$ cat src/rtl/tlm_slot_scheduler.sv
// rtl/tlm_slot_scheduler.sv - bit/half/frame strobe timebase with per-frame round-robin frame ownership
module tlm_slot_scheduler #(
    parameter int DIV_BIT = 126,
    parameter int SLOTS   = 80,
    parameter int FCW     = 16
) (
    input  logic           clk,
    input  logic           reset,
    input  logic           i_enable,
    input  logic [3:0]     i_req,
    output logic           o_bit_stb,
    output logic           o_half_stb,
    output logic           o_frame_stb,
    output logic [6:0]     o_slot_idx,
    output logic [FCW-1:0] o_frame_cnt,
    output logic [3:0]     o_grant,
    output logic           o_busy
);

    localparam int            PW         = (DIV_BIT > 2) ? $clog2(DIV_BIT) : 1;
    localparam logic [PW-1:0] PHASE_LAST = PW'(DIV_BIT - 1);
    localparam logic [6:0]    SLOT_LAST  = 7'(SLOTS - 1);

    typedef enum logic [1:0] {
        ST_IDLE,
        ST_RUN,
        ST_STOPPING
    } state_t;

    state_t         r_state;
    state_t         w_state_next;
    logic [PW-1:0]  r_phase;
    logic [6:0]     r_slot;
    logic [FCW-1:0] r_frame_cnt;
    logic [3:0]     r_grant;
    logic [1:0]     r_ptr;

    logic           w_running;
    logic           w_bit_stb;
    logic           w_frame_stb;
    logic [3:0]     w_arb_grant;
    logic [1:0]     w_arb_ptr;
    logic           w_arb_found;

    // Strobes decode registered state only, so they cannot glitch
    assign w_running   = (r_state != ST_IDLE);
    assign w_bit_stb   = w_running && (r_phase == PHASE_LAST);
    assign w_frame_stb = w_bit_stb && (r_slot == SLOT_LAST);

    assign o_bit_stb   = w_bit_stb;
    assign o_half_stb  = w_bit_stb && r_slot[0];
    assign o_frame_stb = w_frame_stb;
    assign o_slot_idx  = r_slot;
    assign o_frame_cnt = r_frame_cnt;
    assign o_grant     = r_grant;
    assign o_busy      = w_running;

    // Round-robin search starting at r_ptr, which points one past the last owner
    always_comb begin
        w_arb_grant = '0;
        w_arb_ptr   = r_ptr;
        w_arb_found = 1'b0;
        for (int i = 0; i < 4; i++) begin
            if (!w_arb_found && i_req[r_ptr + 2'(i)]) begin
                w_arb_found                 = 1'b1;
                w_arb_grant[r_ptr + 2'(i)]  = 1'b1;
                w_arb_ptr                   = r_ptr + 2'(i) + 2'd1;
            end
        end
    end

    always_comb begin
        w_state_next = r_state;
        case (r_state)
            ST_IDLE: begin
                if (i_enable) w_state_next = ST_RUN;
            end
            ST_RUN: begin
                if (!i_enable) w_state_next = w_frame_stb ? ST_IDLE : ST_STOPPING;
            end
            ST_STOPPING: begin
                if (i_enable)         w_state_next = ST_RUN;
                else if (w_frame_stb) w_state_next = ST_IDLE;
            end
            default: w_state_next = ST_IDLE;
        endcase
    end

    always_ff @(posedge clk or negedge reset) begin
        if (!reset) begin
            r_state     <= ST_IDLE;
            r_phase     <= '0;
            r_slot      <= '0;
            r_frame_cnt <= '0;
            r_grant     <= '0;
            r_ptr       <= '0;
        end else begin
            r_state <= w_state_next;
            if (r_state == ST_IDLE) begin
                if (i_enable) begin
                    r_grant <= w_arb_grant;
                    if (w_arb_found) r_ptr <= w_arb_ptr;
                end
            end else begin
                // Phase and slot wrap to 0 on the final frame_stb, so IDLE entry leaves them cleared
                r_phase <= w_bit_stb ? '0 : r_phase + PW'(1);
                if (w_bit_stb) r_slot <= (r_slot == SLOT_LAST) ? '0 : r_slot + 7'd1;
                if (w_frame_stb) begin
                    r_frame_cnt <= r_frame_cnt + FCW'(1);
                    if (w_state_next == ST_IDLE) begin
                        r_grant <= '0;
                    end else begin
                        r_grant <= w_arb_grant;
                        if (w_arb_found) r_ptr <= w_arb_ptr;
                    end
                end
            end
        end
    end

endmodule

$ cat config.mk
export PLATFORM = ihp-sg13g2
export DESIGN_NAME = tlm_slot_scheduler
export DESIGN_NICKNAME = d
export VERILOG_FILES = /design/src/rtl/tlm_slot_scheduler.sv
export SDC_FILE = /design/constraint.sdc
export NUM_CORES = 1
export LEC_CHECK = 0
export BUFFER_PORTS_ARGS = -buffer_cell sg13g2_buf_2
export CAP_MARGIN = 20
export CORE_MARGIN = 35
export CORE_UTILIZATION = 50
export CTS_CLUSTER_SIZE = 5
export DETAILED_ROUTE_END_ITERATION = 10
export PLACE_DENSITY = 0.89
export SLEW_MARGIN = 20
export SYNTH_ARGS = -nofsm -noshare
export SYNTH_HDL_FRONTEND = slang
export SYNTH_SLANG_ARGS = --single-unit
$ cat constraint.sdc
create_clock -name clk -period 1.2 [get_ports clk]
set_input_delay 0.12 -clock clk [delete_from_list [all_inputs] [get_ports clk]]
set_output_delay 0.12 -clock clk [all_outputs]
set_load 0.03 [all_outputs]
==> metrics.md, run 1 <==
| Metric | Value |
|---|---|
| Status | complete, but fails checks |
| Crit. End Element | output port |
| Post-DP HPWL | roughly 5800 um |
| RePlAce Congestion | roughly 0.50 |
| Setup WS post-layout | -0.115 ns |
| Slew @ Worst Pin | roughly 0.27 ns |
| Leakage | 163 nW |
| Final Hold Viols | 0 |
| Die height | approximately 150 um |
| PD cells | between 600 and 700 nW/um^2 |
| Mean post-synth cell area | 17.1 um^2 |
| Violated checks | negative setup slack |
| Fin crit period | 1.32 ns |
| Part of the power in the clock network | 18.8% |
| Internal Power | 2.53 mW |
| Min-Delay Path Class | in -> reg |
| Post-synthesis cell area | 3590 um^2 |
| Die W | 155 um |
| Clk buf depth | 2 |
| Clock root cell | buf_4 |
| Length of the first detailed-routing pass in iterations | 5 |
| Layout cell share with drive strength beyond 1 | around 26% |
| Max Used Layer | Metal5 |
| Peak Freq | 760 MHz |
| Synth area leaders | dfrbpq_1, xnor2_1, o21ai_1 |
| YS warnings | 1 |
| Violation count after the first detailed-route iteration | 140 |
| RSZ-0062 raised after global routing | yes |
| Synthesized flop and latch total | 38 |
| Setup-failing EPs final | 19 |
| First-pass GRT wire length | about 11000 um |
| Most used DFF post-synth | dfrbpq_1 |
| Layout Nets | 316 |
| Rows | 21 |
| Core footprint | between 6000 and 7000 um^2 |
| CTS Buf Count | 9 |
| CP Class | reg -> out |
| GRT Overall Usage | under 10% |
| Peak VDD IR | around 6500 uV |
| Worst-skew pair later-pin latency | 0.23 ns |
| Arrival @ worst endpoint | ~1.2 ns |
| Flop pwr share | 62.0% |
| CTS Hold Buffers Added | 0 |
| Via/cell ratio | 6.19 |
| Max Slew Vio Count | 0 |
| Total congestion overflow | 0 |
| Synth-to-layout area growth | 31.7% |
| Max cap viols | 0 |
| Synthesized Nets | between 200 and 250 |
| Skew final | between 0.01 and 0.015 ns |
| WHS | 0.0346 ns |
| Initial antenna violation count | 0 |
| Metal3 WL | 3480 um |
| Vias | ~1900 |
| Rel. slew slack | 89.3% |
| Number of max-fanout violations in the final report | 0 |
| Port Buf Inserts | 37 |
| Wire length on Metal2 | 4170 um |
| Drt wl/cell | about 26 um |
| Max FO, Critical Path | 3 |
| Syn Inst Count | 210 |
| Initial Utilization | between 50% and 60% |
| CTS tree | built |
| Post-synthesis cell type count | 30 |
| Die area | 24000 um^2 |
| Final Cycle Share | 110% |
| Total power | roughly 3.3 mW |
| Vias in the first global route | between 1500 and 2000 |
| Register area share after synthesis | 51.8% |
| Metal4 WL | 462 um |
| H-tree depth | 3 |
| Fillers | 285 |
| DRC viols | 0 |
| Post-DRT Antenna Nets | 0 |
| Clock-pin slew on the worst setup and hold paths | 0.04 ns |
| CP Data Required Time | roughly 1.1 ns |
| Net Sw Power | between 0.7 and 0.8 mW |
| Num ports | 38 |
| Ant diodes | 0 |
| Synth top area share | approximately 52% |
| Routed WL | between 8000 and 9000 um |
| Clk sinks | 38 |
| Leading area contributor after synthesis | dfrbpq_1 |
| Combinational Power Share | 19.2% |
| Largest net degree at the start of global routing | 9 |
| Well Taps | 0 |
| Startpoint types | register |
| Switch share | 22.8% |
-- worst max-delay path, cell delays in order, from the launching register on --
cell and delay (ns):
dfrbpq_1 0.18, nand4_1 0.14, or3_2 0.27, buf_8 0.11
nor2_2 0.09, buf_8 0.11, buf_16 0.07
-- synthesized netlist by cell type (3+ instances only) --
cell type and count:
xnor2_1 16, nor3_1 4, xor2_1 8, nand4_1 9, o21ai_1 24, or3_1 3
mux2_1 3, dfrbpq_1 38, buf_1 4, nand2_1 22, a22oi_1 4, and2_1 7
inv_1 11, nor2b_1 4, a21oi_1 12, nor4_1 3, nor2_1 11, and3_1 3
nand3b_1 5, nand3_1 6
-- cells in the final DEF, fill, tap and decap left out, types with 3 or more instances in the layout --
| cell | count |
|---|---|
| buf_8 | 7 |
| o21ai_1 | 24 |
| nand2_1 | 18 |
| nand4_1 | 9 |
| xor2_1 | 8 |
| nand3_1 | 6 |
| buf_2 | 40 |
| and2_1 | 5 |
| inv_1 | 13 |
| nor4_2 | 3 |
| mux2_1 | 3 |
| a22oi_1 | 4 |
| nor2_1 | 10 |
| nor3_1 | 3 |
| nor2b_1 | 4 |
| dfrbpq_2 | 6 |
| nand3b_1 | 5 |
| a21oi_1 | 10 |
| dfrbpq_1 | 32 |
| buf_4 | 9 |
| nand2_2 | 4 |
| xnor2_1 | 16 |
| buf_1 | 49 |
-- power groups by stage --
stage	Sequential, mW	Clock (mW)	Combinational, mW
after floorplan	2.09	0	0.361
after global placement	2.05	0	0.593
after detailed placement	2.06	0	0.611
after CTS	2.04	0.621	0.614
after global routing	2.04	0.669	0.693
final	2.04	0.615	0.630
-- state kept, by name (all words and copies together) (netlist names) --
register     count
o_frame_cnt     16
o_slot_idx       7
r_phase          7
o_grant          4
r_ptr            2
r_state          2
-- metrics by stage --
step	cell area (um^2)	instances	worst slack (ns)	setup TNS, ns	utilization (%)
CTS	4540	305	-0.0785	-0.468	67.7
global placement	4200	282	0.00185	0	62.6
detailed placement	4200	282	-0.0813	-0.320	62.6
global route	4730	313	-0.180	-2.31	70.6
finish	4730	313	-0.115	-1.19	70.6
floorplan	3610	210	-0.0274	-0.0510	-
-- final timing paths --
kind | startpoint | to | slack (ns) | cells past startpoint
min in group asynchronous | reset | o_frame_cnt[3] | 0.13 | 1
max | r_phase[2] | o_frame_stb | -0.12 | 6
min reg2reg | o_frame_cnt[15] | o_frame_cnt[15] | 0.29 | 1
min | i_enable | r_state[1] | 0.03 | 2
max in group asynchronous | reset | r_phase[6] | 0.78 | 2
max reg2reg | r_phase[2] | o_frame_cnt[11] | -0.11 | 7
-- cell families after synthesis --
kind of cell | count (synthesis) | synth area share, %
AOI/OAI and AO/OA | 43 | 11.4
xor gates and xnor gates | 24 | 9.69
buffers and inverters | 18 | 3.63
muxes | 3 | 1.51
DFF | 38 | 51.8
and+or+nand+nor | 84 | 22.0
-- what timing repair did --
action	CTS	global route
pin swaps	6	15
resized for setup	18	20
endpoints found under the setup margin	16	34
setup buffers	8	11
-- routing by layer --
| metal | vias up | global-route usage, % |
|---|---|---|
| Metal1 | 960 | - |
| Metal2 | 890 | 9.87 |
| Metal3 | 87 | 6.64 |
| Metal4 | 2 | 0.404 |
| Metal5 | - | 0 |
-- layout make-up --
type / instances / area (um^2) / share of cell area (%)
clock buffers: 13 / 160 / 3.37
clock inverters: 2 / 10.9 / 0.230
inverters: 12 / 78.0 / 1.65
multi-input cells: 154 / 1670 / 35.2
flip-flops and latches: 38 / 1870 / 39.6
repair buffers: 94 / 945 / 20.0
No activity file was read; power rests on OpenSTA's default activity.
==> inputs of run 2 (changes only) <==
--- a/config.mk
+++ b/config.mk
@@ -8,10 +8,11 @@
 export BUFFER_PORTS_ARGS = -buffer_cell sg13g2_buf_2
 export CAP_MARGIN = 20
 export CORE_MARGIN = 35
-export CORE_UTILIZATION = 50
+export CORE_UTILIZATION = 56
 export CTS_CLUSTER_SIZE = 5
 export DETAILED_ROUTE_END_ITERATION = 10
-export PLACE_DENSITY = 0.89
+export PLACE_DENSITY = 0.94
+export SETUP_SLACK_MARGIN = 0.05
 export SLEW_MARGIN = 20
 export SYNTH_ARGS = -nofsm -noshare
 export SYNTH_HDL_FRONTEND = slang
==> constraint.sdc (replaced) <==
create_clock -name clk -period 1.5 [get_ports clk]
set_input_delay 0.15 -clock clk [delete_from_list [all_inputs] [get_ports clk]]
set_output_delay 0.15 -clock clk [all_outputs]
set_load 0.03 [all_outputs]
==> run 2 against run 1 <==
The run now ends clean. Total power fell by 23%. Non-clock buffer count decreased by 40. Clock power decreased by 30%. Die area shrank 5.9%. Global-route usage grew 0.36 points. Sequential cell count stayed put. Clock skew fell by 0.0070 ns. Largest cell class unchanged.
==> metrics.md, run 2 (synthesis gave the netlist of run 1 again) <==
| Metric | Value |
|---|---|
| Status | finished clean |
| Arrival @ worst endpoint | approximately 1.5 ns |
| Die W | ~150 um |
| Commonest non-fill, non-tap cell in the layout | buf_2 |
| Crit path from | r_phase[3] |
| Initial antenna violation count | 0 |
| Final Hold Viols | 0 |
| Clock-pin slew on the worst setup and hold paths | 0.04 ns |
| Layout Nets | around 280 |
| Worst-skew pair later-pin latency | approximately 0.22 ns |
| Slew @ Worst Pin | around 0.26 ns |
| Clk sinks | 38 |
| CTS Hold Buffers Added | 0 |
| GRT Overall Usage | 4.50% |
| Rel. slew slack | 89.6% |
| Die area | ~23000 um^2 |
| Fillers | 294 |
| RePlAce Congestion | a little under 0.5 |
| Register-to-register setup slack | between 0.1 and 0.15 ns |
| Routed WL | about 7400 um |
| Length of the first detailed-routing pass in iterations | 4 |
| CTS Buf Count | 9 |
| Post-DRT Antenna Nets | 0 |
| First-pass GRT wire length | ~11000 um |
| CP Data Required Time | around 1.6 ns |
| Post-DP HPWL | between 5000 and 6000 um |
| Largest register FFs | 16 |
| Peak VDD IR | about 5400 uV |
| Max stage delay cell, worst path | dfrbpq_2 |
| Violation count after the first detailed-route iteration | around 160 |
| Port Buf Inserts | 37 |
| Well Taps | 0 |
| Total congestion overflow | 0 |
| Most frequent cells in the layout | buf_2, dfrbpq_1, o21ai_1 |
| Wire length on Metal2 | approximately 4300 um |
| DP Area | roughly 4000 um^2 |
| Max FO, Critical Path | 6 |
| Delay-heaviest family, CP | simple AND/OR/NAND/NOR gates |
| Vias in the first global route | 1667 |
| Die height | 150 um |
| Initial Utilization | between 50% and 60% |
| Clk buf depth | 2 |
| Final non-filler cell area | 4160 um^2 |
| Vias | ~1700 |
| Largest net degree at the start of global routing | 9 |
| Crit. End Element | register |
| R2R cell count | 7 |
| HP Start | i_enable |
| R2R Path Start | r_phase[3] |
| Critical Path, Cell by Cell | nand4_1 > or3_2 > buf_4 > inv_8 > and3_1 > and4_1 > xor2_1 |
| Num ports | 38 |
| Skew final | approximately 0.0046 ns |
| PD cells | between 600 and 700 nW/um^2 |
| Number of max-fanout violations in the final report | 0 |
| Rows | 20 |
| Hold path depth | 2 |
| Final Cycle Share | approximately 93% |
| H-tree depth | 3 |
| Worst path bufs/invs | 2 |
| Min-Delay Path Class | in -> reg |
| Synth-to-layout area growth | 15.6% |
| DRC viols | 0 |
| Fin crit period | between 1 and 1.5 ns |
| Startpoint types | register |
| Max Slew Vio Count | 0 |
| Hold Crit Endpoint | r_state[1] |
| Largest stage delay on the critical path | roughly 0.22 ns |
| Area of the multi-input gates | around 1600 um^2 |
| CP Depth | 7 |
| Clock root cell | buf_4 |
| Metal4 WL | 318 um |
| CP Class | reg -> reg |
| Core footprint | 6020 um^2 |
| Ant diodes | 0 |
| Peak Freq | 720 MHz |
| Reg-to-Reg End | o_frame_cnt[15] |
| Drt wl/cell | 27.6 um |
| Leakage | ~140 nW |
| Max cap viols | 0 |
| Layout cell share with drive strength beyond 1 | ~20% |
| Via/cell ratio | 6.26 |
| Metal3 WL | 2800 um |
| Sequential cell area | approximately 1900 um^2 |
| Final core utilization | between 60% and 70% |
| CTS tree | built |
| Setup-failing EPs final | 0 |
-- run 2: cell types whose count changed in the layout (fill, tap and decap cells not counted), sizes merged --
cell	change
buf	-44
-- run 2: worst max-delay path by stage --
stage                                 end
after floorplan                  r_ptr[0]
after global placement           r_ptr[0]
after detailed placement         r_ptr[0]
after CTS                     o_frame_stb
after global routing             r_ptr[0]
final                     o_frame_cnt[15]
-- run 2: per-layer routing --
layer / up-vias / share of wire (%) / GRT usage (%)
Metal1: 881 / - / -
Metal2: 732 / 58 / 12.2
Metal3: 69 / 38 / 6.39
Metal4: 3 / 4.3 / 0.0401
Metal5: - / 0.16 / 0
-- run 2: where the power goes --
group | internal, mW | switching (mW) | total, mW
Sequential | 1.57 | 0.0818 | 1.65
Combinational | 0.179 | 0.272 | 0.451
Clock | 0.223 | 0.204 | 0.428
-- run 2: timing repair --
| action | in CTS | in global routing |
|---|---|---|
| setup endpoints to repair | 1 | 7 |
| pin swaps | 2 | 5 |
| resized for setup | 1 | 3 |
| setup buffers | 2 | 3 |
-- run 2: per-stage QoR --
| step | hold WS, ns | instances | total power, mW | setup WS (ns) | TNS [ns] |
|---|---|---|---|---|---|
| 2_1_floorplan | 0.209 | 210 | 1.95 | 0.256 | 0 |
| 3_3_place_gp | 0.266 | 253 | 2.08 | 0.162 | 0 |
| 3_5_place_dp | 0.285 | 253 | 2.11 | 0.112 | 0 |
| 4_1_cts | 0.0693 | 266 | 2.53 | 0.0518 | 0 |
| 5_1_grt | 0.0717 | 269 | 2.65 | -0.00355 | -0.00355 |
| 6_report | 0.0817 | 269 | 2.53 | 0.112 | 0 |
-- run 2: area by class of cell --
| type | instances | share of cell area [%] |
|---|---|---|
| Inverter | 12 | 1.88 |
| Clock inverter | 2 | 0.262 |
| Sequential cell | 38 | 44.9 |
| Multi-Input combinational cell | 154 | 38.6 |
| Clock buffer | 9 | 3.14 |
| Timing Repair Buffer | 54 | 11.3 |
==> inputs of run 3 (changes only) <==
--- a/config.mk
+++ b/config.mk
@@ -8,10 +8,9 @@
 export BUFFER_PORTS_ARGS = -buffer_cell sg13g2_buf_2
 export CAP_MARGIN = 20
 export CORE_MARGIN = 35
-export CORE_UTILIZATION = 56
+export CORE_UTILIZATION = 25
 export CTS_CLUSTER_SIZE = 5
 export DETAILED_ROUTE_END_ITERATION = 10
-export PLACE_DENSITY = 0.94
 export SETUP_SLACK_MARGIN = 0.05
 export SLEW_MARGIN = 20
 export SYNTH_ARGS = -nofsm -noshare
==> run 3 against run 2 <==
Sequential share of layout area increased by 0.089 points. Fmax is 5.3% higher. Register-to-register slack improved by 0.07 ns. Total power is 0.14% higher. Utilization is 38 points lower. Final area shrank 0.39%. Non-clock buffer count fell by 2. Clock power rose by 4%. Via count fell by 4.9%. Combinational power decreased by 4%.
==> metrics.md, run 3 (synthesis gave the netlist of run 1 again) <==
| Metric | Value |
|---|---|
| Most frequent cells in the layout | buf_2, dfrbpq_1, o21ai_1 |
| RSZ-0062 raised after global routing | no |
| Port Buf Inserts | 37 |
| Num ports | 38 |
| Hold path depth | 2 |
| Rows | 30 |
| Vias in the first global route | between 1500 and 2000 |
| Max Used Layer | Metal4 |
| Ant diodes | 0 |
| Initial antenna violation count | 0 |
| Largest register FFs | 16 |
| Clock root cell | buf_4 |
| Total power | approximately 2.5 mW |
| Post-DP HPWL | roughly 5900 um |
| Die height | around 190 um |
| Critical Path, Cell by Cell | nand4_1 > or3_2 > inv_8 > nand4_1 > buf_4 > a221oi_1 > xnor2_1 |
| Commonest non-fill, non-tap cell in the layout | buf_2 |
| Final Cycle Share | 87.9% |
| Combinational Power Share | between 10% and 20% |
| Setup TNS | 0 ns |
| Final core utilization | a little over 30% |
| RePlAce Congestion | ~0.50 |
| Peak Freq | 758 MHz |
| Metal4 WL | ~50 um |
| Initial Utilization | approximately a quarter |
| Arrival @ worst endpoint | about 1.4 ns |
| CP Data Required Time | 1.60 ns |
| Rel. slew slack | 89.3% |
| CP Class | reg -> reg |
| DRC viols | 0 |
| Switch share | between 20% and 30% |
| Well Taps | 0 |
| Setup-failing EPs final | 0 |
| Fillers | around 900 |
| Post-DRT Antenna Nets | 0 |
| R2R cell count | 7 |
| Clk sinks | 38 |
| H-tree depth | 3 |
| Via/cell ratio | about 6 |
| Flop pwr share | 65.4% |
| Status | finished clean |
| PD cells | 611 nW/um^2 |
| Synth-to-layout area growth | 15.2% |
| Metal3 WL | ~3300 um |
| CTS Buf Count | 9 |
| CTS tree | built |
| Vias | 1603 |
| Min-Delay Path Class | in -> reg |
| Clock-pin slew on the worst setup and hold paths | ~0.040 ns |
| Leakage | roughly 600 nW |
| Wire length on Metal2 | 3990 um |
| Routed WL | roughly 7300 um |
| Max cap viols | 0 |
| Internal Power | between 1.5 and 2 mW |
| Final Hold Viols | 0 |
| Part of the power in the clock network | between 10% and 20% |
| Worst-skew pair later-pin latency | roughly 0.23 ns |
| Max stage delay cell, worst path | or3_2 |
| GRT Overall Usage | ~2.8% |
| Peak VDD IR | between 6000 and 7000 uV |
| Max FO, Critical Path | 6 |
| Layout cell share with drive strength beyond 1 | around a fifth |
| Skew final | 0.00475 ns |
| Clk buf depth | 2 |
| Number of max-fanout violations in the final report | 0 |
| Core footprint | around 14000 um^2 |
| CP most frequent cell | nand4_1 |
| Drt wl/cell | roughly 27 um |
| Crit. End Element | register |
| Largest stage delay on the critical path | approximately 0.27 ns |
| Layout Nets | around 270 |
| Violation count after the first detailed-route iteration | between 40 and 50 |
| Total congestion overflow | 0 |
| Max Slew Vio Count | 0 |
| Net Sw Power | 0.569 mW |
| Fin crit period | between 1 and 1.5 ns |
| Die area | 36100 um^2 |
| First-pass GRT wire length | 11200 um |
| Slew @ Worst Pin | between 0.2 and 0.3 ns |
| Length of the first detailed-routing pass in iterations | 4 |
| Die W | between 150 and 200 um |
| Largest net degree at the start of global routing | 9 |
| Startpoint types | register |
## run 3: cell types whose count changed in the layout (fill, tap and decap cells not counted), sizes merged
cell / delta
buf: -2
## run 3: repair_timing
| item | CTS | global route |
|---|---|---|
| gates resized for setup | 0 | 1 |
| setup buffers | 1 | 1 |
| gates cloned | 0 | 0 |
| endpoints found under the setup margin | 1 | 2 |
| pin swaps | 1 | 1 |
| hold buffers | 0 | 0 |
## run 3: path summary, 6_finish.rpt
| path | startpoint | end | slack [ns] |
|---|---|---|---|
| setup / recovery | r_phase[3] | r_ptr[0] | 0.18 |
| hold reg to reg | o_frame_cnt[15] | o_frame_cnt[15] | 0.27 |
| setup reg to reg | r_phase[3] | r_ptr[0] | 0.18 |
| max in group asynchronous | reset | r_ptr[1] | 0.92 |
| hold / removal | i_enable | r_state[1] | 0.06 |
| min in group asynchronous | reset | o_slot_idx[3] | 0.15 |
## run 3: cell type report
| type | count | area, um^2 | area share (%) |
|---|---|---|---|
| timing repair buffer | 52 | 455 | 11.0 |
| inverter | 12 | 78.0 | 1.88 |
| clock buffer | 9 | 131 | 3.16 |
| multi-input combinational | 154 | 1600 | 38.7 |
| sequential | 38 | 1860 | 45.0 |
| clock inverter | 2 | 10.9 | 0.263 |
## run 3: metal layers
metal / track usage [%] / up-vias
Metal1: - / 873
Metal2: 6.83 / 714
Metal3: 4.54 / 16
Metal4: 0 / 0
Metal5: 0 / -
## run 3: power groups by stage
stage               Sequential [mW]  Clock (mW)  Combinational, mW
detailed placement             1.67           0              0.437
global placement               1.66           0              0.425
CTS                            1.65       0.464              0.437
finish                         1.66       0.443              0.432
floorplan                      1.67           0              0.289
global route                   1.66       0.496              0.481
## run 3: worst max-delay path: cells and delay by family (launching register included)
kind / cells / cell delay [ns]
AOI/OAI and AO/OA: 1 / 0.17
and+or+nand+nor: 3 / 0.51
xor gates and xnor gates: 1 / 0.12
DFF: 1 / 0.23
buffers and inverters: 2 / 0.16
## run 3: through the flow
step           std cells  instance area [um^2]  hold slack, ns  setup WS (ns)
2_1_floorplan        210                  3590           0.209          0.256
3_3_place_gp         254                  3970           0.267          0.144
3_5_place_dp         254                  3970           0.268         0.0976
4_1_cts              266                  4120          0.0432         0.0949
5_1_grt              267                  4140          0.0347         0.0814
6_report             267                  4140          0.0615          0.182
